This design was run with modified .lib files in place of the original ASAP7 PDK's. Gate delays, capacitances and power were changed (see the excerpt below), so these are not the results of the original ASAP7. The PDK's .lef, .gds and wire RC files are unchanged.

`src/rtl/uart_tx_sched.sv`:
```
// Round-robin arbiter that shares one UART transmitter among NUM_REQ byte
// requesters. It issues a one-cycle start pulse and holds the byte and the
// owner id steady for the whole frame. It follows the frame through the
// uart_ctrl done level, then inserts a programmable idle gap.
module uart_tx_sched #(
  parameter int NUM_REQ  = 4,
  parameter int IDW      = 3,
  parameter int BUSY_TMO = 8
) (
  input  logic                 clk,
  input  logic                 rst_n,
  input  logic                 mpi_uart_en,
  input  logic [15:0]          cfg_gap,
  input  logic [NUM_REQ-1:0]   req_valid,
  input  logic [NUM_REQ*8-1:0] req_data,
  output logic [NUM_REQ-1:0]   req_ready,
  output logic                 usr_start_tx,
  output logic [7:0]           usr_data_tx,
  input  logic                 usr_done_tx,
  output logic [IDW-1:0]       grant_id,
  output logic                 busy,
  output logic                 err_timeout
);

  // The timeout counter only has to reach BUSY_TMO-1.
  localparam int TW = (BUSY_TMO < 2) ? 1 : $clog2(BUSY_TMO);
  localparam logic [TW-1:0] TMO_LAST = TW'(BUSY_TMO - 1);

  typedef enum logic [1:0] {
    S_IDLE      = 2'd0,
    S_WAIT_BUSY = 2'd1,
    S_WAIT_DONE = 2'd2,
    S_GAP       = 2'd3
  } state_t;

  state_t               state_q;
  logic [IDW-1:0]       ptr_q;
  logic [IDW-1:0]       grant_q;
  logic [7:0]           data_q;
  logic [NUM_REQ-1:0]   ready_q;
  logic                 start_q;
  logic                 busy_q;
  logic                 err_q;
  logic [TW-1:0]        tmo_q;
  logic [15:0]          gap_q;

  logic                 win_found_d;
  logic [IDW-1:0]       win_idx_d;
  logic [7:0]           win_byte_d;
  logic [NUM_REQ-1:0]   win_onehot_d;

  // Round-robin search from ptr+1 upward, wrapping. Indices above the pointer
  // take precedence over indices at or below it, and the lowest index wins
  // inside each region. The pointer itself is therefore the last candidate.
  always_comb begin
    win_found_d = 1'b0;
    win_idx_d   = '0;
    for (int i = NUM_REQ - 1; i >= 0; i--) begin
      if (req_valid[i] && (i <= int'(ptr_q))) begin
        win_found_d = 1'b1;
        win_idx_d   = IDW'(i);
      end
    end
    for (int i = NUM_REQ - 1; i >= 0; i--) begin
      if (req_valid[i] && (i > int'(ptr_q))) begin
        win_found_d = 1'b1;
        win_idx_d   = IDW'(i);
      end
    end
  end

  // Byte and one-hot ready mask of the winning requester.
  always_comb begin
    win_byte_d   = '0;
    win_onehot_d = '0;
    for (int i = 0; i < NUM_REQ; i++) begin
      if (win_idx_d == IDW'(i)) begin
        win_byte_d      = req_data[8*i +: 8];
        win_onehot_d[i] = 1'b1;
      end
    end
  end

  // Scheduler FSM. All outputs are registered in this block.
  always_ff @(posedge clk) begin
    if (!rst_n) begin
      state_q <= S_IDLE;
      ptr_q   <= IDW'(NUM_REQ - 1);
      grant_q <= '0;
      data_q  <= '0;
      ready_q <= '0;
      start_q <= 1'b0;
      busy_q  <= 1'b0;
      err_q   <= 1'b0;
      tmo_q   <= '0;
      gap_q   <= '0;
    end else begin
      ready_q <= '0;
      start_q <= 1'b0;
      err_q   <= 1'b0;
      case (state_q)
        S_IDLE: begin
          if (mpi_uart_en && win_found_d) begin
            data_q  <= win_byte_d;
            grant_q <= win_idx_d;
            ready_q <= win_onehot_d;
            start_q <= 1'b1;
            ptr_q   <= win_idx_d;
            tmo_q   <= '0;
            busy_q  <= 1'b1;
            state_q <= S_WAIT_BUSY;
          end
        end
        S_WAIT_BUSY: begin
          // uart_ctrl keeps done high for a couple of cycles after start.
          // The byte is dropped, not retried, if done never falls.
          if (!usr_done_tx) begin
            state_q <= S_WAIT_DONE;
          end else if (tmo_q == TMO_LAST) begin
            err_q   <= 1'b1;
            busy_q  <= 1'b0;
            state_q <= S_IDLE;
          end else begin
            tmo_q <= tmo_q + 1'b1;
          end
        end
        S_WAIT_DONE: begin
          // The frame length depends on the baud divider, so there is no timeout here.
          if (usr_done_tx) begin
            if (cfg_gap == 16'd0) begin
              busy_q  <= 1'b0;
              state_q <= S_IDLE;
            end else begin
              gap_q   <= cfg_gap;
              state_q <= S_GAP;
            end
          end
        end
        S_GAP: begin
          if (gap_q == 16'd1) begin
            busy_q  <= 1'b0;
            state_q <= S_IDLE;
          end else begin
            gap_q <= gap_q - 16'd1;
          end
        end
        default: begin
          busy_q  <= 1'b0;
          state_q <= S_IDLE;
        end
      endcase
    end
  end

  assign req_ready    = ready_q;
  assign usr_start_tx = start_q;
  assign usr_data_tx  = data_q;
  assign grant_id     = grant_q;
  assign busy         = busy_q;
  assign err_timeout  = err_q;

endmodule

```
`config.mk`:
```
export PLATFORM = asap7
export DESIGN_NAME = uart_tx_sched
export DESIGN_NICKNAME = d
export VERILOG_FILES = /design/src/rtl/uart_tx_sched.sv
export SDC_FILE = /design/constraint.sdc
export NUM_CORES = 1
export LEC_CHECK = 0
export BC_NLDM_LIB_FILES = /design/modified/asap7sc7p5t_AO_RVT_FF_nldm_211120.lib /design/modified/asap7sc7p5t_INVBUF_RVT_FF_nldm_220122.lib /design/modified/asap7sc7p5t_OA_RVT_FF_nldm_211120.lib /design/modified/asap7sc7p5t_SIMPLE_RVT_FF_nldm_211120.lib /design/modified/asap7sc7p5t_SEQ_RVT_FF_nldm_220123.lib
export BUFFER_PORTS_ARGS = -buffer_cell BUFx2_ASAP7_75t_R
export CAP_MARGIN = 20
export CORE_MARGIN = 1.5
export CORE_UTILIZATION = 49
export CORNER = BC
export DETAILED_ROUTE_END_ITERATION = 6
export GPL_ROUTABILITY_DRIVEN = 0
export PLACE_DENSITY_LB_ADDON = 0.12
export SLEW_MARGIN = 10
export SYNTH_ARGS = -nofsm -noshare
export SYNTH_HDL_FRONTEND = slang
export SYNTH_SLANG_ARGS = --single-unit
```
`constraint.sdc`:
```
# times in ps, capacitances in fF
create_clock -name clk -period 240 [get_ports clk]
set_input_delay 48 -clock clk [delete_from_list [all_inputs] [get_ports clk]]
set_output_delay 48 -clock clk [all_outputs]
set_load 2 [all_outputs]
```
`asap7_excerpts/config.mk`:
```
# Excerpt of asap7/config.mk
# The design's config.mk overrides what is set with ?=.
export DONT_USE_CELLS          = *x1p*_ASAP7* *xp*_ASAP7*
export DONT_USE_CELLS          += SDF* ICG*
export MIN_ROUTING_LAYER       ?= M2
export MIN_CLK_ROUTING_LAYER   ?= M4
export MAX_ROUTING_LAYER       ?= M7
```
`asap7_excerpts/tech.lef`:
```
# Excerpt of asap7/lef/asap7_tech_1x_201209.lef
LAYER M2
  TYPE ROUTING ;
  DIRECTION HORIZONTAL ;
  WIDTH 0.018 ;
  PITCH 0.045 0.036 ;
END M2
LAYER M3
  TYPE ROUTING ;
  DIRECTION VERTICAL ;
  PITCH 0.036 ;
  WIDTH 0.018 ;
END M3
LAYER M4
  TYPE ROUTING ;
  DIRECTION HORIZONTAL ;
  PITCH 0.048 ;
  WIDTH 0.024 ;
END M4
LAYER M5
  TYPE ROUTING ;
  DIRECTION VERTICAL ;
  PITCH 0.048 ;
  WIDTH 0.024 ;
END M5
LAYER M6
  TYPE ROUTING ;
  DIRECTION HORIZONTAL ;
  PITCH 0.064 ;
  WIDTH 0.032 ;
END M6
LAYER M7
  TYPE ROUTING ;
  DIRECTION VERTICAL ;
  PITCH 0.064 ;
  WIDTH 0.032 ;
  TYPE ROUTING ;
  DIRECTION VERTICAL ;
END M7
# Excerpt of asap7/lef/asap7sc7p5t_28_R_1x_220121a.lef
SITE asap7sc7p5t
  CLASS CORE ;
  SIZE 0.054 BY 0.270 ;
END asap7sc7p5t
```
`asap7_excerpts/setRC.tcl`:
```
# Excerpt of asap7/setRC.tcl
# kohm/um and fF/um, for estimates until the routed wires are extracted.
set_layer_rc -layer M2 -resistance 4.62311E-02 -capacitance 1.84542E-01
set_layer_rc -layer M3 -resistance 3.63251E-02 -capacitance 1.53955E-01
set_layer_rc -layer M4 -resistance 2.03083E-02 -capacitance 1.89434E-01
set_layer_rc -layer M5 -resistance 1.93005E-02 -capacitance 1.71593E-01
set_layer_rc -layer M6 -resistance 1.18619E-02 -capacitance 1.76146E-01
set_layer_rc -layer M7 -resistance 1.25311E-02 -capacitance 1.47030E-01
set_wire_rc -signal -resistance 3.23151E-02 -capacitance 1.73323E-01
set_wire_rc -clock -resistance 5.13971E-02 -capacitance 1.44549E-01
```
`asap7_excerpts/modified/cells.lib`:
```
/* modified .lib: these are not the original PDK's values */
/* Excerpt of the modified library that the flow read. Cells: for some kinds of gate, the type with
   the most instances after synthesis of run 1. Some cells of the worst setup path after synthesis
   of run 1 are included. Delay tables are given for some arcs of that path, cut to the rows and
   columns near its slews and loads. Of an arc's conditions, only those that set its delay on the
   path are kept. The other tables are samples, cut to their first index points. Units and nominal
   conditions, the same in each file, are given once. Other cells, attributes and tables are
   omitted. */
/* /design/modified/asap7sc7p5t_AO_RVT_FF_nldm_211120.lib (modified) */
library (asap7sc7p5t_AO_RVT_FF_nldm_211120) {
  delay_model : table_lookup;
  capacitive_load_unit (1,ff);
  leakage_power_unit : "1pW";
  time_unit : "1ps";
  voltage_unit : "1V";
  nom_voltage : 0.77;
  lu_table_template (delay_template_7x7_x1) {
    variable_1 : input_net_transition;
    variable_2 : total_output_net_capacitance;
  }
  power_lut_template (power_template_7x7_x1) {
    variable_1 : input_transition_time;
    variable_2 : total_output_net_capacitance;
  }
  cell (AO21x1_ASAP7_75t_R) {
    area : 0.08748;
    leakage_power () {
      value : 89.3965;
    }
    pin (Y) {
      direction : output;
      function : "(A1 * A2) + (B)";
      internal_power () {
        related_pin : "B";
        when : "(!A1 * !A2)";
        rise_power (power_template_7x7_x1) {
          index_1 ("5, 10");
          index_2 ("0.72, 1.44, 2.88");
          values ( \
            "0.170651, 0.17868, 0.185642", \
            "0.162457, 0.169063, 0.17627" \
          );
        }
      }
    }
    pin (A1) {
      direction : input;
      capacitance : 0.682009;
    }
    pin (A2) {
      direction : input;
      capacitance : 0.69759;
    }
    pin (B) {
      direction : input;
      capacitance : 0.697909;
    }
  }
  cell (AOI21x1_ASAP7_75t_R) {
    area : 0.11664;
    pin (Y) {
      direction : output;
      function : "(!A1 * !B) + (!A2 * !B)";
      timing () {
        related_pin : "B";
        timing_sense : negative_unate;
        timing_type : combinational;
        when : "(A1 * !A2)";
        cell_rise (delay_template_7x7_x1) {
          index_1 ("20, 40, 80");
          index_2 ("0.72, 1.44");
          values ( \
            "17.5098, 21.1977", \
            "22.4185, 27.266", \
            "29.1144, 35.2319" \
          );
        }
      }
    }
    pin (A1) {
      direction : input;
      capacitance : 1.36377;
    }
    pin (A2) {
      direction : input;
      capacitance : 1.19875;
    }
    pin (B) {
      direction : input;
      capacitance : 1.36578;
    }
  }
}
/* /design/modified/asap7sc7p5t_INVBUF_RVT_FF_nldm_220122.lib (modified) */
library (asap7sc7p5t_INVBUF_RVT_FF_nldm_211120) {
  lu_table_template (delay_template_7x7_x1) {
    variable_1 : input_net_transition;
    variable_2 : total_output_net_capacitance;
  }
  cell (BUFx2_ASAP7_75t_R) {
    area : 0.0729;
    leakage_power () {
      value : 84.3692;
    }
    pin (Y) {
      direction : output;
      function : "A";
    }
    pin (A) {
      direction : input;
      capacitance : 0.755925;
    }
  }
  cell (BUFx4_ASAP7_75t_R) {
    area : 0.10206;
    pin (Y) {
      direction : output;
      function : "A";
      timing () {
        related_pin : "A";
        timing_sense : positive_unate;
        timing_type : combinational;
        cell_fall (delay_template_7x7_x1) {
          index_1 ("10, 20");
          index_2 ("11.52, 23.04");
          values ( \
            "33.3537, 42.3999", \
            "37.5647, 46.5758" \
          );
        }
      }
    }
    pin (A) {
      direction : input;
      capacitance : 0.762375;
    }
  }
  cell (INVx1_ASAP7_75t_R) {
    area : 0.04374;
    leakage_power () {
      value : 37.8348;
    }
    pin (Y) {
      direction : output;
      function : "!A";
      timing () {
        related_pin : "A";
        timing_sense : negative_unate;
        timing_type : combinational;
        cell_fall (delay_template_7x7_x1) {
          index_1 ("20, 40, 80");
          index_2 ("1.44, 2.88, 5.76");
          values ( \
            "14.7323, 20.8204, 30.8113", \
            "18.8742, 27.1067, 39.5124", \
            "23.9612, 34.8304, 51.659" \
          );
        }
      }
    }
    pin (A) {
      direction : input;
      capacitance : 0.64953;
    }
  }
}
/* /design/modified/asap7sc7p5t_OA_RVT_FF_nldm_211120.lib (modified) */
library (asap7sc7p5t_OA_RVT_FF_nldm_211120) {
  lu_table_template (delay_template_7x7_x1) {
    variable_1 : input_net_transition;
    variable_2 : total_output_net_capacitance;
  }
  cell (OA21x2_ASAP7_75t_R) {
    area : 0.10206;
    leakage_power () {
      value : 73.4037;
    }
    pin (Y) {
      direction : output;
      function : "(A1 * B) + (A2 * B)";
      timing () {
        related_pin : "A2";
        timing_sense : positive_unate;
        timing_type : combinational;
        cell_rise (delay_template_7x7_x1) {
          index_1 ("10, 20, 40, 80");
          index_2 ("1.44, 2.88");
          values ( \
            "21.7363, 25.0624", \
            "25.3076, 28.6251", \
            "30.1937, 33.5977", \
            "36.6655, 40.1258" \
          );
        }
      }
    }
    pin (A1) {
      direction : input;
      capacitance : 0.840966;
    }
    pin (A2) {
      direction : input;
      capacitance : 0.881946;
    }
    pin (B) {
      direction : input;
      capacitance : 0.865397;
    }
  }
}
/* /design/modified/asap7sc7p5t_SIMPLE_RVT_FF_nldm_211120.lib (modified) */
library (asap7sc7p5t_SIMPLE_RVT_FF_nldm_250407) {
  lu_table_template (delay_template_7x7) {
    variable_1 : input_net_transition;
    variable_2 : total_output_net_capacitance;
  }
  power_lut_template (power_template_7x7) {
    variable_1 : input_transition_time;
    variable_2 : total_output_net_capacitance;
  }
  cell (AND2x2_ASAP7_75t_R) {
    area : 0.08748;
    pin (Y) {
      direction : output;
      function : "(A * B)";
      timing () {
        related_pin : "A";
        timing_sense : positive_unate;
        timing_type : combinational;
        cell_fall (delay_template_7x7) {
          index_1 ("10, 20, 40, 80");
          index_2 ("1.44, 2.88");
          values ( \
            "16.16, 18.3712", \
            "19.4194, 21.6316", \
            "24.58, 26.8898", \
            "31.8892, 34.3918" \
          );
        }
      }
    }
    pin (A) {
      direction : input;
      capacitance : 0.559872;
    }
    pin (B) {
      direction : input;
      capacitance : 0.571241;
    }
  }
  cell (AND3x1_ASAP7_75t_R) {
    area : 0.08748;
    cell_leakage_power : 59.9685;
    leakage_power () {
      value : 59.9685;
    }
    pin (Y) {
      direction : output;
      function : "(A * B * C)";
    }
    pin (A) {
      direction : input;
      capacitance : 0.646789;
    }
    pin (B) {
      direction : input;
      capacitance : 0.606323;
    }
    pin (C) {
      direction : input;
      capacitance : 0.638963;
    }
  }
  cell (NAND2x1_ASAP7_75t_R) {
    area : 0.08748;
    cell_leakage_power : 83.246;
    leakage_power () {
      value : 83.246;
    }
    pin (Y) {
      direction : output;
      function : "(!A) + (!B)";
      timing () {
        related_pin : "A";
        timing_sense : negative_unate;
        timing_type : combinational;
        cell_rise (delay_template_7x7) {
          index_1 ("5, 10, 20");
          index_2 ("0.72, 1.44, 2.88");
          values ( \
            "10.9345, 13.7577, 19.2455", \
            "13.2455, 16.0856, 21.6108", \
            "17.335, 20.7142, 26.4572" \
          );
        }
      }
      internal_power () {
        related_pin : "B";
        rise_power (power_template_7x7) {
          index_1 ("5, 10, 20");
          index_2 ("0.72, 1.44");
          values ( \
            "0.388488, 0.424743", \
            "0.354324, 0.385779", \
            "0.342246, 0.361063" \
          );
        }
      }
    }
    pin (A) {
      direction : input;
      capacitance : 1.54294;
    }
    pin (B) {
      direction : input;
      capacitance : 1.54519;
    }
  }
  cell (NOR2x1_ASAP7_75t_R) {
    area : 0.08748;
    cell_leakage_power : 40.8269;
    leakage_power () {
      value : 40.8269;
    }
    pin (Y) {
      direction : output;
      function : "(!A * !B)";
      timing () {
        related_pin : "A";
        timing_sense : negative_unate;
        timing_type : combinational;
        cell_rise (delay_template_7x7) {
          index_1 ("5, 10, 20");
          index_2 ("0.72, 1.44");
          values ( \
            "7.41358, 9.47765", \
            "8.74522, 10.8752", \
            "10.4608, 13.0003" \
          );
        }
      }
    }
    pin (A) {
      direction : input;
      capacitance : 1.44896;
    }
    pin (B) {
      direction : input;
      capacitance : 1.46857;
    }
  }
  cell (OR3x1_ASAP7_75t_R) {
    area : 0.08748;
    cell_leakage_power : 54.605;
    leakage_power () {
      value : 54.605;
    }
    pin (Y) {
      direction : output;
      function : "(A) + (B) + (C)";
      timing () {
        related_pin : "C";
        timing_sense : positive_unate;
        timing_type : combinational;
        cell_fall (delay_template_7x7) {
          index_1 ("5, 10");
          index_2 ("0.72, 1.44");
          values ( \
            "18.7607, 21.1994", \
            "19.6009, 22.0387" \
          );
        }
      }
    }
    pin (A) {
      direction : input;
      capacitance : 0.634084;
    }
    pin (B) {
      direction : input;
      capacitance : 0.594791;
    }
    pin (C) {
      direction : input;
      capacitance : 0.62688;
    }
  }
  cell (TIELOx1_ASAP7_75t_R) {
    area : 0.04374;
    cell_leakage_power : 0.842978;
    leakage_power () {
      value : 0.842978;
    }
    pin (L) {
      direction : output;
      function : "0";
    }
  }
}
/* /design/modified/asap7sc7p5t_SEQ_RVT_FF_nldm_220123.lib (modified) */
library (asap7sc7p5t_SEQ_RVT_FF_nldm_220123) {
  lu_table_template (delay_template_7x7) {
    variable_1 : input_net_transition;
    variable_2 : total_output_net_capacitance;
  }
  power_lut_template (passive_power_template_7x1) {
    variable_1 : input_transition_time;
  }
  cell (DFFHQNx1_ASAP7_75t_R) {
    area : 0.2916;
    leakage_power () {
      value : 120.558;
    }
    pin (QN) {
      direction : output;
      function : "IQN";
      timing () {
        related_pin : "CLK";
        timing_sense : non_unate;
        timing_type : rising_edge;
        cell_rise (delay_template_7x7) {
          index_1 ("5, 10");
          index_2 ("5.76, 11.52, 23.04");
          values ( \
            "44.4186, 58.1427, 84.2921", \
            "45.76, 59.4954, 85.6349" \
          );
        }
      }
    }
    pin (CLK) {
      direction : input;
      capacitance : 0.485469;
      internal_power () {
        when : "(!D * !QN)";
        fall_power (passive_power_template_7x1) {
          index_1 ("5, 10");
          values ( \
            "0.671543, 0.666122" \
          );
        }
      }
    }
    pin (D) {
      direction : input;
      capacitance : 0.577855;
    }
    ff (IQN,IQNN) {
      clocked_on : "CLK";
      next_state : "!D";
    }
  }
}
```
# results with the modified .lib
# Yosys cells after proc, flatten, opt, wreduce, memory -nomap -nowiden
# Index checks and enable logic that the tools add are counted.
# word_totals
register_bits,42
inputBits,56
out_inout_bits,18
word_cells,102
# classes
add_sub_neg,2
n_lt_le_gt_ge,6
n_eq_ne,18
muxes,46
n_reduce_logical,20
# ops
cell,n
16-bit two-way mux,3
8-bit two-way mux,4
16-bit one-hot mux with 2 select lines,1
3-bit two-way mux,9
1-bit two-way mux,19
"2-bit inequality test, second input constant",9
"16-bit by 1-bit == test with 1-bit output, second input constant",1
16-bit logical NOT,1
"16-bit by 1-bit subtractor with 16-bit output, second input constant",1
2-bit two-way mux,7
4-bit AND reduction,3
2-bit one-hot mux with 4 select lines,1
1-bit logical AND,7
"3-bit by 2-bit == test with 1-bit output, second input constant",2
"2-bit by 3-bit greater-than comparator with 1-bit output, first input constant",2
"2-bit by 3-bit less-or-equal comparator with 1-bit output, first input constant",2
3-bit one-hot mux with 2 select lines,1
3-bit AND reduction,2
6-bit AND reduction,1
"2-bit == test, second input constant",2
1-bit one-hot mux with 4 select lines,1
2-bit AND reduction,2
2-bit nonzero test,2
"3-bit by 1-bit adder with 3-bit output, second input constant",1
other kinds (8),8

# Depth between registers and ports, before layout
# Gate-level depths: netlist of run 1.
# depth
depth_word,14
mapped_depth,8
mapped_depth_nobuf,6

# Worst setup path after synthesis of run 1
# No wires, ideal clock.
# synth_path
kind,flip-flop to flip-flop
startpoint,register ptr_q[0]
endpoint,"register data_q[0], in the netlist usr_data_tx[0]"
setup_time_ps,13.1
arrival_ps,220.7
t_required_ps,226.9
setup_slack_ps,6.2
stages_incl_launch_ff,8
path_buffers,1
synth_period_minus_slack_ps,233.8
path_cell_list,DFFHQNx1 > INVx1 > AND2x2 > OR3x1 > OA211x2 > BUFx4 > AOI21x1 > OA21x2
# synth_between
elab_chain_cells,14
word_cells_on_any_way,36
classes_between,order compare (6); eq/ne (3); mux (18); reduce/logical (9)
# synth_lines
item,line_no,text
start: declaration,37,logic [IDW-1:0] ptr_q;
start signal: assignment,88,ptr_q <= IDW'(NUM_REQ - 1);
start signal: assignment,108,ptr_q <= win_idx_d;
2-bit by 3-bit less-or-equal comparator with 1-bit output,59,if (req_valid[i] && (i <= int'(ptr_q))) begin
1-bit logical AND,59,
2-bit two-way mux,59,
3-bit two-way mux (3 in a row),59,
3-bit two-way mux (3 in a row),65,if (req_valid[i] && (i > int'(ptr_q))) begin
3-bit logical NOT,77,if (win_idx_d == IDW'(i)) begin
8-bit two-way mux (4 in a row),77,
end signal: assignment,104,data_q <= win_byte_d;
end: declaration,39,logic [7:0] data_q;
# Parallel ways exist; a longest one is shown, timed or not.
# A chain may end at the register's enable or synchronous reset.

# Final worst setup path of run 1
# layout_path
startpoint,register ptr_q[1]
endpoint,"register data_q[6], in the netlist usr_data_tx[6]"
# Same word-level chain as after synthesis.

# Cells and area after synthesis of run 1, for the excerpt's cell types
# synth_cells_by_type
lib_cell,n,area_um2
DFFHQNx1,40,11.664
INVx1,36,1.575
NAND2x1,32,2.799
AO21x1,28,2.449
OA21x2,24,2.449
AND3x1,24,2.100
AND2x2,20,1.750
AOI21x1,16,1.866
BUFx2,12,0.875
OR3x1,10,0.875
NOR2x1,7,0.612
BUFx4,1,0.102
TIELOx1,1,0.044
other types (21),68,8.719
total,319,37.879

# Worst setup path after synthesis of run 1, arc by arc
# No wires, ideal clock.
# synth_launch
kind,flip-flop to flip-flop
launch_clock_arrival_ps,0.0
# synth_path_arcs
lib_cell,pins,edge_in_out,input_slew_ps,fanout,output_load_fF,cell_delay_ps,out_arrival_ps
DFFHQNx1,CLK -> QN,rise -> rise,0.0,7,6.55,45.0,45.0
INVx1,A -> Y,rise -> fall,39.9,2,2.00,22.0,67.0
AND2x2,A -> Y,fall -> fall,27.2,2,1.51,21.4,88.4
OR3x1,C -> Y,fall -> fall,8.1,1,0.60,18.9,107.3
OA211x2,C -> Y,fall -> fall,7.5,1,0.76,34.8,142.0
BUFx4,A -> Y,fall -> fall,12.5,10,12.13,34.9,176.9
AOI21x1,B -> Y,fall -> rise,25.2,1,0.88,19.7,196.6
OA21x2,A2 -> Y,rise -> rise,23.3,1,0.58,24.1,220.7
# synth_path_end
arrival_ps,220.7
t_required_ps,226.9
setup_slack_ps,6.2

# results with the modified .lib
==> results of run 1 <==
## final cells by class
cell class / count / share of cell area
Clock buffer: 6 / 0.00998
Clock inverter: 2 / 0.00242
Inverter: 38 / 0.0369
Multi-Input combinational cell: 224 / 0.474
Sequential cell: 40 / 0.242
Tap cell: 64 / 0.0387
Tie cell: 1 / 0.000907
Timing Repair Buffer: 115 / 0.195
## placed cells by master, fill, tap and decap left out, drive strengths merged, types with 6 or more instances in the layout
master  count
AOI21      16
AND4        6
AND2       23
INV        40
AND3       24
NAND2      33
NOR2        7
OR4         7
AO32        8
OA211       8
BUF       121
AO21       28
DFFHQN     40
AO221       9
OA21       24
OR3        11
## power by group through the flow
stage | clock (uW) | combinational [uW] | sequential [uW]
4_1_cts | 127 | 834 | 372
3_5_place_dp | 0 | 830 | 382
5_1_grt | 133 | 886 | 375
3_3_place_gp | 0 | 826 | 381
6_report | 126 | 852 | 372
2_1_floorplan | 0 | 666 | 386
## through the flow
step	hold WS (ps)	setup WS, ps
global route	25.5	-4.50
floorplan	42.0	6.16
finish	27.0	2.96
CTS	25.0	3.01
global placement	43.7	-16.4
detailed placement	43.9	-21.0
## path summary, 6_finish.rpt
check | start | end | slack [ps] | cells past startpoint
max | ptr_q[1] | usr_data_tx[6] | 3 | 7
min | rst_n | state_q[1] | 27 | 2
min reg2reg | tmo_q[2] | tmo_q[2] | 45 | 1
max reg2reg | ptr_q[1] | usr_data_tx[6] | 3 | 7
## worst max-delay path, cell delays in order, from the launching register on
cell and delay [ps]:
DFFHQNx1 45, NAND2x1 20, AO22x1 33, AOI221x1 38, BUFx6f 35, NAND2x1 20
AOI21x1 16, OA21x2 29
## timing repair
action	CTS	global route
endpoints found under the setup margin	1	9
pin swaps	2	5
setup buffers	0	2
resized for setup	1	2
gates cloned	0	2
## metal layers
metal	track usage	share of wire
M7	0	0
M6	0	0
M5	0.0396	0.092
M4	0.0200	0.075
M3	0.145	0.45
M2	0.164	0.38
## kinds of logic (layout without fill, tap and decap cells)
logic type | Yosys count | count (layout) | synth area share
compound gates | 105 | 105 | 0.309
buf+inv | 56 | 161 | 0.0962
flops | 40 | 40 | 0.308
other cells | 1 | 1 | 0.00115
simple gates | 117 | 119 | 0.285
## flip-flops by register name (all words and copies together) (netlist names)
signal / flops
grant_id: 2
tmo_q: 3
state_q: 2
usr_data_tx: 8
req_ready: 4
ptr_q: 2
usr_start_tx: 1
err_timeout: 1
busy: 1
gap_q: 16
==> flow_summary.yaml, run 1 <==
die:
  die_y_microns: 11.8
  std_cell_rows: 32
  core-area_sq_um: 75.6
  dieArea_sq_um: 139
  initial_core_util: 0.501
  boundaryPins: 74
  chipWidth_microns: 11.8
setup_path:
  critPathMaxFanout: 9
  start_kind: "flop"
  worstSetupPathType: "flop to flop"
  cp.arrival_ps: 288
  required_ps: 291
  crit_path_end_kind: "flop"
hold_path:
  hp-class: "input pin to flop"
finish:
  multi_input_area_sq_um: 22.8
  final_nets: 481
  seq_area_sq_um: 11.7
  synthToLayoutAreaGrowth_pct: 27.3
  final_area_sq_um: 48.2
  instances_no_fill: 490
  final_layout_size_suffix_gt1_frac: 0.446
  final_core_util: 0.638
  diodes: 0
  n_fill_cell: 483
clock_tree:
  cts_sinks: 40
  htree_levels: 2
  insertion_delay_ps: 51
  cts_inserted_buffers: 5
  clockBufferDepth: 2
  hold_buffers: 0
  clk_root_buffer_cell: "BUFx2"
  clkSlewWorstSetupHoldPaths_ps: 30
  cts_tree: "done"
yosys:
  ys_warn_count: 1
  synth_flop_cell: "DFFHQNx1"
  ys_seq_elements: 40
  syn_area_sq_um: 37.9
  synth_most_common_cell: "DFFHQNx1"
  synth.distinct_cells: 34
  yosys.area.top_type: "DFFHQNx1"
  synth.area.top_cells: "DFFHQNx1 31%, NAND2x1 7.4%, AO21x1 6.5%"
  synthTopCellsByCount: "40 x DFFHQNx1, 36 x INVx1, 32 x NAND2x1, 28 x AO21x1"
  yosysTopAreaCellShare: 0.308
  ys_seq_area_frac: 0.308
  synthArstFlopShare: 0
  syn_nets: 375
  synthCells: 319
  avgSynthCellArea_sq_um: 0.119
timing:
  drv_slew: 0
  slew_headroom: 0.737
  max_freq_mhz: 4220
  hold_violations: 0
  rsz0062_at_grt: "yes"
  finalCriticalPeriod_ps: 237
  post-route-period-util: 0.988
  setup_viol: 0
  worst_pin_slew_ps: 84.2
  fin_skew_ps: 5.28
  fin_tns_setup_ps: 0
detailed_routing:
  wl_m3_microns: 394
  viasPerCell: 6.70
  firstDrtPassIters: 3
  dr_wl_m4_microns: 66
  wire_per_inst_microns: 1.80
  ant_nets: 0
  drc: 0
  via_count: 3284
  totalWireLength_microns: 881
  routedLengthm2_microns: 338
  drtIter0Drc: 99
place:
  dp_hpwl_microns: 688
  port_buffers: 72
  dp_cells: 478
  dpl_cell_area_sq_um: 47.1
power:
  power_density_nw_per_um2: 28000
  p_leak_uw: 0.0285
  power_uw: 1350
  worst_ir_drop_vdd_uv: 6860
  swShare: 0.405
  power_frac_comb: 0.631
  power.switching_uw: 547
  p_seq_frac: 0.276
  intPower_uw: 803
  p_clk_frac: 0.093
global_route:
  gr-total-overflow: 0
  grt_pass1_vias: 3156
  grt_usage: 0.0752
  grt_max_degree: 25
  grt_pass1_wl_microns: 1380
run_status:
  status: "complete, no violations"
job:
  max-cap-violations: 0
No activity file was read; power rests on OpenSTA's default activity.
==> run 2, diff against run 1 <==
--- a/config.mk
+++ b/config.mk
@@ -9,7 +9,7 @@
 export BUFFER_PORTS_ARGS = -buffer_cell BUFx2_ASAP7_75t_R
 export CAP_MARGIN = 20
 export CORE_MARGIN = 1.5
-export CORE_UTILIZATION = 49
+export CORE_UTILIZATION = 50
 export CORNER = BC
 export DETAILED_ROUTE_END_ITERATION = 6
 export GPL_ROUTABILITY_DRIVEN = 0
==> constraint.sdc (replaced) <==
# times in ps, capacitances in fF
create_clock -name clk -period 230 [get_ports clk]
set_input_delay 46 -clock clk [delete_from_list [all_inputs] [get_ports clk]]
set_output_delay 46 -clock clk [all_outputs]
set_load 2 [all_outputs]
# results with the modified .lib
==> run 2 against run 1 <==
  * The flow now finishes with violations (negative setup slack)
  * Hold slack gained 2.7 ps
  * Register-to-register slack lost 11 ps
  * First-iteration DRC count grew 60%
  * Maximum frequency shrank 0.56%
  * Global-route usage grew 0.43 points
  * Clock-buffer cell count is the same
  * Via count grew 2.3%
  * Cell area grew 0.91%
  * Non-clock buffer count grew 5
  * Worst setup slack lost 11 ps
  * Cell count grew 0.61%
==> flow_summary.yaml, run 2 (synthesis results as in run 1) <==
run_status:
  status: "finished, violations left"
  violations: "negative setup slack"
timing:
  rsz0062_at_grt: "yes"
  slew_headroom: 0.727
  worst_hold_slack_ps: 29.7
  finalWorstSetupSlack_ps: -8.39
  hold_violations: 0
  drv_slew: 0
  setup_viol: 13
  post-route-period-util: 1.04
  finalCriticalPeriod_ps: 238
  max_freq_mhz: 4190
  fin_skew_ps: 5.62
  worst_pin_slew_ps: 87.2
clock_tree:
  cts_inserted_buffers: 5
  clockBufferDepth: 2
  cts_tree: "done"
  htree_levels: 2
  clk_root_buffer_cell: "BUFx2"
  clkSlewWorstSetupHoldPaths_ps: 34
  insertion_delay_ps: 52
  cts_sinks: 40
die:
  boundaryPins: 74
  chipWidth_microns: 11.7
  die_y_microns: 11.7
  std_cell_rows: 31
  dieArea_sq_um: 137
  core-area_sq_um: 72.3
  initial_core_util: 0.524
finish:
  mostFrequentLayoutCells: "77 x BUFx2, 42 x BUFx3, 38 x DFFHQNx1"
  synthToLayoutAreaGrowth_pct: 28.4
  final_layout_size_suffix_gt1_frac: 0.457
  n_fill_cell: 429
  final_nets: 486
  final_core_util: 0.673
  largest_reg_flops: 16
  layout_commonest_cell: "BUFx2"
  diodes: 0
  top_register: "gap_q"
  instances_no_fill: 493
power:
  p_leak_uw: 0.0294
  worst_ir_drop_vdd_uv: 6640
  power_density_nw_per_um2: 29300
detailed_routing:
  drc: 0
  ant_nets: 0
  totalWireLength_microns: 903
  via_count: 3361
  wire_per_inst_microns: 1.83
  drtIter0Drc: 158
  viasPerCell: 6.82
  routedLengthm2_microns: 338
  wl_m3_microns: 394
  firstDrtPassIters: 4
  dr_wl_m4_microns: 70
setup_path:
  ff2ff_path_depth: 7
  crit_chain: "NAND2x1, AO22x1, AOI221x1, BUFx6f, NAND2x1, AOI21x1, OA21x2"
  start_kind: "flop"
  critPathMaxFanout: 9
  max_stage_delay_ps: 46
  critPathTopFamily: "compound AO/OA/AOI/OAI gates"
  rrSetupSlack_ps: -8
  cp_slowest_cell: "DFFHQNx1"
  worstSetupPathType: "flop to flop"
  crit_top_cell: "NAND2x1"
  required_ps: 280
  crit_path_end_kind: "flop"
  cp_num_buf_inv: 1
  r2r-start: "ptr_q[1]"
  reg2reg_to: "usr_data_tx[5]"
  cp.arrival_ps: 289
global_route:
  grt_pass1_wl_microns: 1440
  gr-total-overflow: 0
  grt_usage: 0.0795
  grt_max_degree: 17
  grt_pass1_vias: 3254
place:
  dp_cells: 481
  dp_hpwl_microns: 712
  port_buffers: 72
job:
  max-cap-violations: 0
hold_path:
  hp-class: "input pin to flop"
  holdPathEnd: "gap_q[14]"
  hold_path_depth: 2
  hold_start: "rst_n"
==> run 2: changes by cell type in the layout (fill, tap and decap cells not counted), sizes merged <==
cell / before / now
BUF: 121 / 126
==> run 2: how the worst max path moves through the flow <==
| stage | startpoint | endpoint | cells past startpoint |
|---|---|---|---|
| 5_1_grt | ptr_q[1] | usr_data_tx[4] | 7 |
| 4_1_cts | ptr_q[1] | usr_data_tx[4] | 7 |
| 3_5_place_dp | req_valid[2] | usr_data_tx[4] | 8 |
| 3_3_place_gp | req_valid[2] | usr_data_tx[7] | 8 |
| 6_report | ptr_q[1] | usr_data_tx[5] | 7 |
| 2_1_floorplan | ptr_q[1] | usr_data_tx[0] | 7 |
==> run 2: area by class of cell <==
| type | instances | area (sq um) | area share |
|---|---|---|---|
| Timing Repair Buffer | 120 | 9.80 | 0.201 |
| Clock inverter | 2 | 0.160 | 0.00330 |
| Clock buffer | 6 | 0.481 | 0.00989 |
| Tap cell | 62 | 1.81 | 0.0372 |
| Sequential cell | 40 | 11.7 | 0.240 |
| Multi-Input combinational cell | 224 | 22.9 | 0.470 |
| Tie cell | 1 | 0.0437 | 0.000899 |
| Inverter | 38 | 1.78 | 0.0366 |
==> run 2: power by group <==
part | internal (uW) | switching, uW | total (uW)
Combinational | 456 | 443 | 899
Sequential | 341 | 44.5 | 386
Clock | 46.5 | 92.8 | 139
Total | 844 | 581 | 1420
==> run 2: metrics by stage <==
| stage | power, uW | setup slack [ps] | setup TNS (ps) | cell area (sq um) |
|---|---|---|---|---|
| after detailed placement | 1270 | -30.9 | -454 | 47.4 |
| after CTS | 1410 | -5.99 | -36.2 | 48.4 |
| after global placement | 1260 | -24.0 | -387 | 47.4 |
| after global routing | 1470 | -18.8 | -170 | 48.7 |
| final | 1420 | -8.39 | -64.5 | 48.7 |
| after floorplan | 1100 | 0.900 | 0 | 38.0 |
==> run 2: what timing repair did <==
item	CTS	global route
hold buffers	0	0
endpoints found under the setup margin	13	15
hold endpoints to repair	0	0
gates cloned	2	0
setup buffers	0	2
resized for setup	1	1
pin swaps	4	13
==> run 2: layer usage <==
layer  GRT usage  share of wire  up-vias
M4        0.0193          0.078       67
M3         0.149           0.44      184
M5        0.0479           0.11        0
M1             -              -     1342
M6             0              0        0
M2         0.174           0.37     1768
M7             0              0        -
==> run 3, diff against run 2 <==
--- a/config.mk
+++ b/config.mk
@@ -6,7 +6,7 @@
 export NUM_CORES = 1
 export LEC_CHECK = 0
 export BC_NLDM_LIB_FILES = /design/modified/asap7sc7p5t_AO_RVT_FF_nldm_211120.lib /design/modified/asap7sc7p5t_INVBUF_RVT_FF_nldm_220122.lib /design/modified/asap7sc7p5t_OA_RVT_FF_nldm_211120.lib /design/modified/asap7sc7p5t_SIMPLE_RVT_FF_nldm_211120.lib /design/modified/asap7sc7p5t_SEQ_RVT_FF_nldm_220123.lib
-export BUFFER_PORTS_ARGS = -buffer_cell BUFx2_ASAP7_75t_R
+export BUFFER_PORTS_ARGS = -buffer_cell BUFx4_ASAP7_75t_R
 export CAP_MARGIN = 20
 export CORE_MARGIN = 1.5
 export CORE_UTILIZATION = 50
@@ -14,6 +14,7 @@
 export DETAILED_ROUTE_END_ITERATION = 6
 export GPL_ROUTABILITY_DRIVEN = 0
 export PLACE_DENSITY_LB_ADDON = 0.12
+export RECOVER_POWER = 25
 export SLEW_MARGIN = 10
 export SYNTH_ARGS = -nofsm -noshare
 export SYNTH_HDL_FRONTEND = slang
# results with the modified .lib
==> run 3 against run 2 <==
  * Critical path depth stayed put
  * Clock-buffer cell count is 2 higher
  * Core utilization is 3.1 points higher
  * Sequential power about the same
  * Die area unchanged
  * The flow still finishes with violations (negative setup slack)
  * Non-clock buffer count grew 2
  * Global-route usage is 0.22 points lower
  * Largest cell class unchanged
==> flow_summary.yaml, run 3 (synthesis results as in run 1) <==
run_status:
  status: "finished, violations left"
  violations: "negative setup slack"
setup_path:
  cp_num_buf_inv: 2
  cp_slowest_cell: "DFFHQNx2"
  r2r-start: "ptr_q[1]"
  rrSetupSlack_ps: -5
  max_stage_delay_ps: 48
  worstSetupPathType: "flop to flop"
  reg2reg_to: "usr_data_tx[6]"
  crit_start: "ptr_q[1]"
  critPathTopFamily: "compound AO/OA/AOI/OAI gates"
  critPathMaxFanout: 9
  cp.depth: 7
  crit_path_end_kind: "flop"
  start_kind: "flop"
  crit_chain: "INVx2, AO21x1, AOI221x1, BUFx6f, NAND2x1, AOI21x1, OA21x2"
  cp.arrival_ps: 286
  ff2ff_path_depth: 7
  required_ps: 280
clock_tree:
  clockBufferDepth: 2
  htree_levels: 2
  clk_root_buffer_cell: "BUFx2"
  insertion_delay_ps: 51
  cts_inserted_buffers: 5
  hold_buffers: 0
  cts_sinks: 40
  clkSlewWorstSetupHoldPaths_ps: 33
  cts_tree: "done"
timing:
  rsz0062_at_grt: "yes"
  finalCriticalPeriod_ps: 235
  setup_viol: 8
  max_freq_mhz: 4250
  post-route-period-util: 1.02
  fin_skew_ps: 5.09
  drv_slew: 0
  slew_headroom: 0.728
  worst_pin_slew_ps: 87.0
  hold_violations: 0
  finalWorstSetupSlack_ps: -5.17
power:
  power.switching_uw: 577
  worst_ir_drop_vdd_uv: 7040
  swShare: 0.391
  intPower_uw: 897
  power_frac_comb: 0.636
  p_leak_uw: 0.0317
  p_seq_frac: 0.262
  power_density_nw_per_um2: 29000
  p_clk_frac: 0.102
place:
  dp_hpwl_microns: 704
  port_buffers: 72
  dpl_cell_area_sq_um: 49.5
finish:
  mostFrequentLayoutCells: "72 x BUFx4, 44 x BUFx3, 37 x DFFHQNx1"
  diodes: 0
  final_area_sq_um: 50.9
  final_nets: 488
  top_register: "gap_q"
  final_core_util: 0.704
  final_layout_size_suffix_gt1_frac: 0.467
  synthToLayoutAreaGrowth_pct: 34.3
  largest_reg_flops: 16
  layout_commonest_cell: "BUFx4"
detailed_routing:
  ant_nets: 0
  drc: 0
  firstDrtPassIters: 4
  wire_per_inst_microns: 1.81
  viasPerCell: 6.76
  via_count: 3347
  drtIter0Drc: 90
  totalWireLength_microns: 897
global_route:
  grt_usage: 0.0773
  grt_pass1_wl_microns: 1400
  grt_max_degree: 23
  use_m2: 0.162
  grt_pass1_vias: 3185
  gr-total-overflow: 0
  grt_util_m4: 0.0207
  m3_usage: 0.152
  busiest_layer: "M2"
hold_path:
  holdPathEnd: "gap_q[14]"
  hp-class: "input pin to flop"
  hold_start: "rst_n"
  hold_path_depth: 2
die:
  boundaryPins: 74
  std_cell_rows: 31
  core-area_sq_um: 72.3
  chipWidth_microns: 11.7
  initial_core_util: 0.524
  die_y_microns: 11.7
  dieArea_sq_um: 137
job:
  max-cap-violations: 0
==> run 3: changes by cell type in the layout (fill, tap and decap cells not counted), sizes merged <==
cell / before / now
BUF: 126 / 130
INV: 40 / 38
==> run 3: final cells by class <==
cell class	instances	area, sq um
clock buffer	8	0.714
fill	409	21.4
multi-input combinational	224	22.9
tap	62	1.81
timing repair buffer	122	11.9
sequential	40	11.7
tie	1	0.0437
inverter	38	1.78
==> run 3: metrics by stage <==
step                      setup WS (ps)  power (uW)  cells  hold WS [ps]  setup TNS [ps]
after CTS                         -10.5        1450    490          21.8           -71.5
after floorplan                   0.900        1100    319          42.0               0
after detailed placement          -31.5        1310    482          44.1            -490
after global routing              -15.5        1520    495          21.4            -124
final                             -5.17        1470    495          22.4           -25.6
after global placement            -27.8        1300    482          43.5            -453
==> run 3: how the worst max path moves through the flow <==
stage / end / slack (ps)
5_1_grt: usr_data_tx[5] / -16
4_1_cts: usr_data_tx[6] / -10
3_5_place_dp: usr_data_tx[6] / -32
3_3_place_gp: usr_data_tx[7] / -28
2_1_floorplan: usr_data_tx[0] / 0.9
6_report: usr_data_tx[6] / -5
==> run 3: worst register-to-register path, stage by stage, from the launching register on <==
cell      delay, ps
DFFHQNx2         48
INVx2            18
AO21x1           29
AOI221x1         37
BUFx6f           36
NAND2x1          21
AOI21x1          17
OA21x2           29
==> run 3: power groups by stage <==
stage | Sequential (uW) | Clock (uW) | Combinational, uW
4_1_cts | 386 | 152 | 915
6_report | 386 | 151 | 938
2_1_floorplan | 405 | 0 | 695
3_5_place_dp | 396 | 0 | 910
5_1_grt | 390 | 159 | 974
3_3_place_gp | 395 | 0 | 905
==> run 3: layer usage <==
layer	vias up	routed length, microns
M2	1717	315
M4	72	87
M5	0	87
M6	0	0
M1	1346	-
M3	212	407
M7	-	0
==> run 3: what timing repair did <==
item | CTS | global route
setup buffers | 0 | 3
endpoints found under the setup margin | 13 | 18
cloned | 0 | 2
pin swaps | 2 | 4
gates resized for setup | 1 | 5
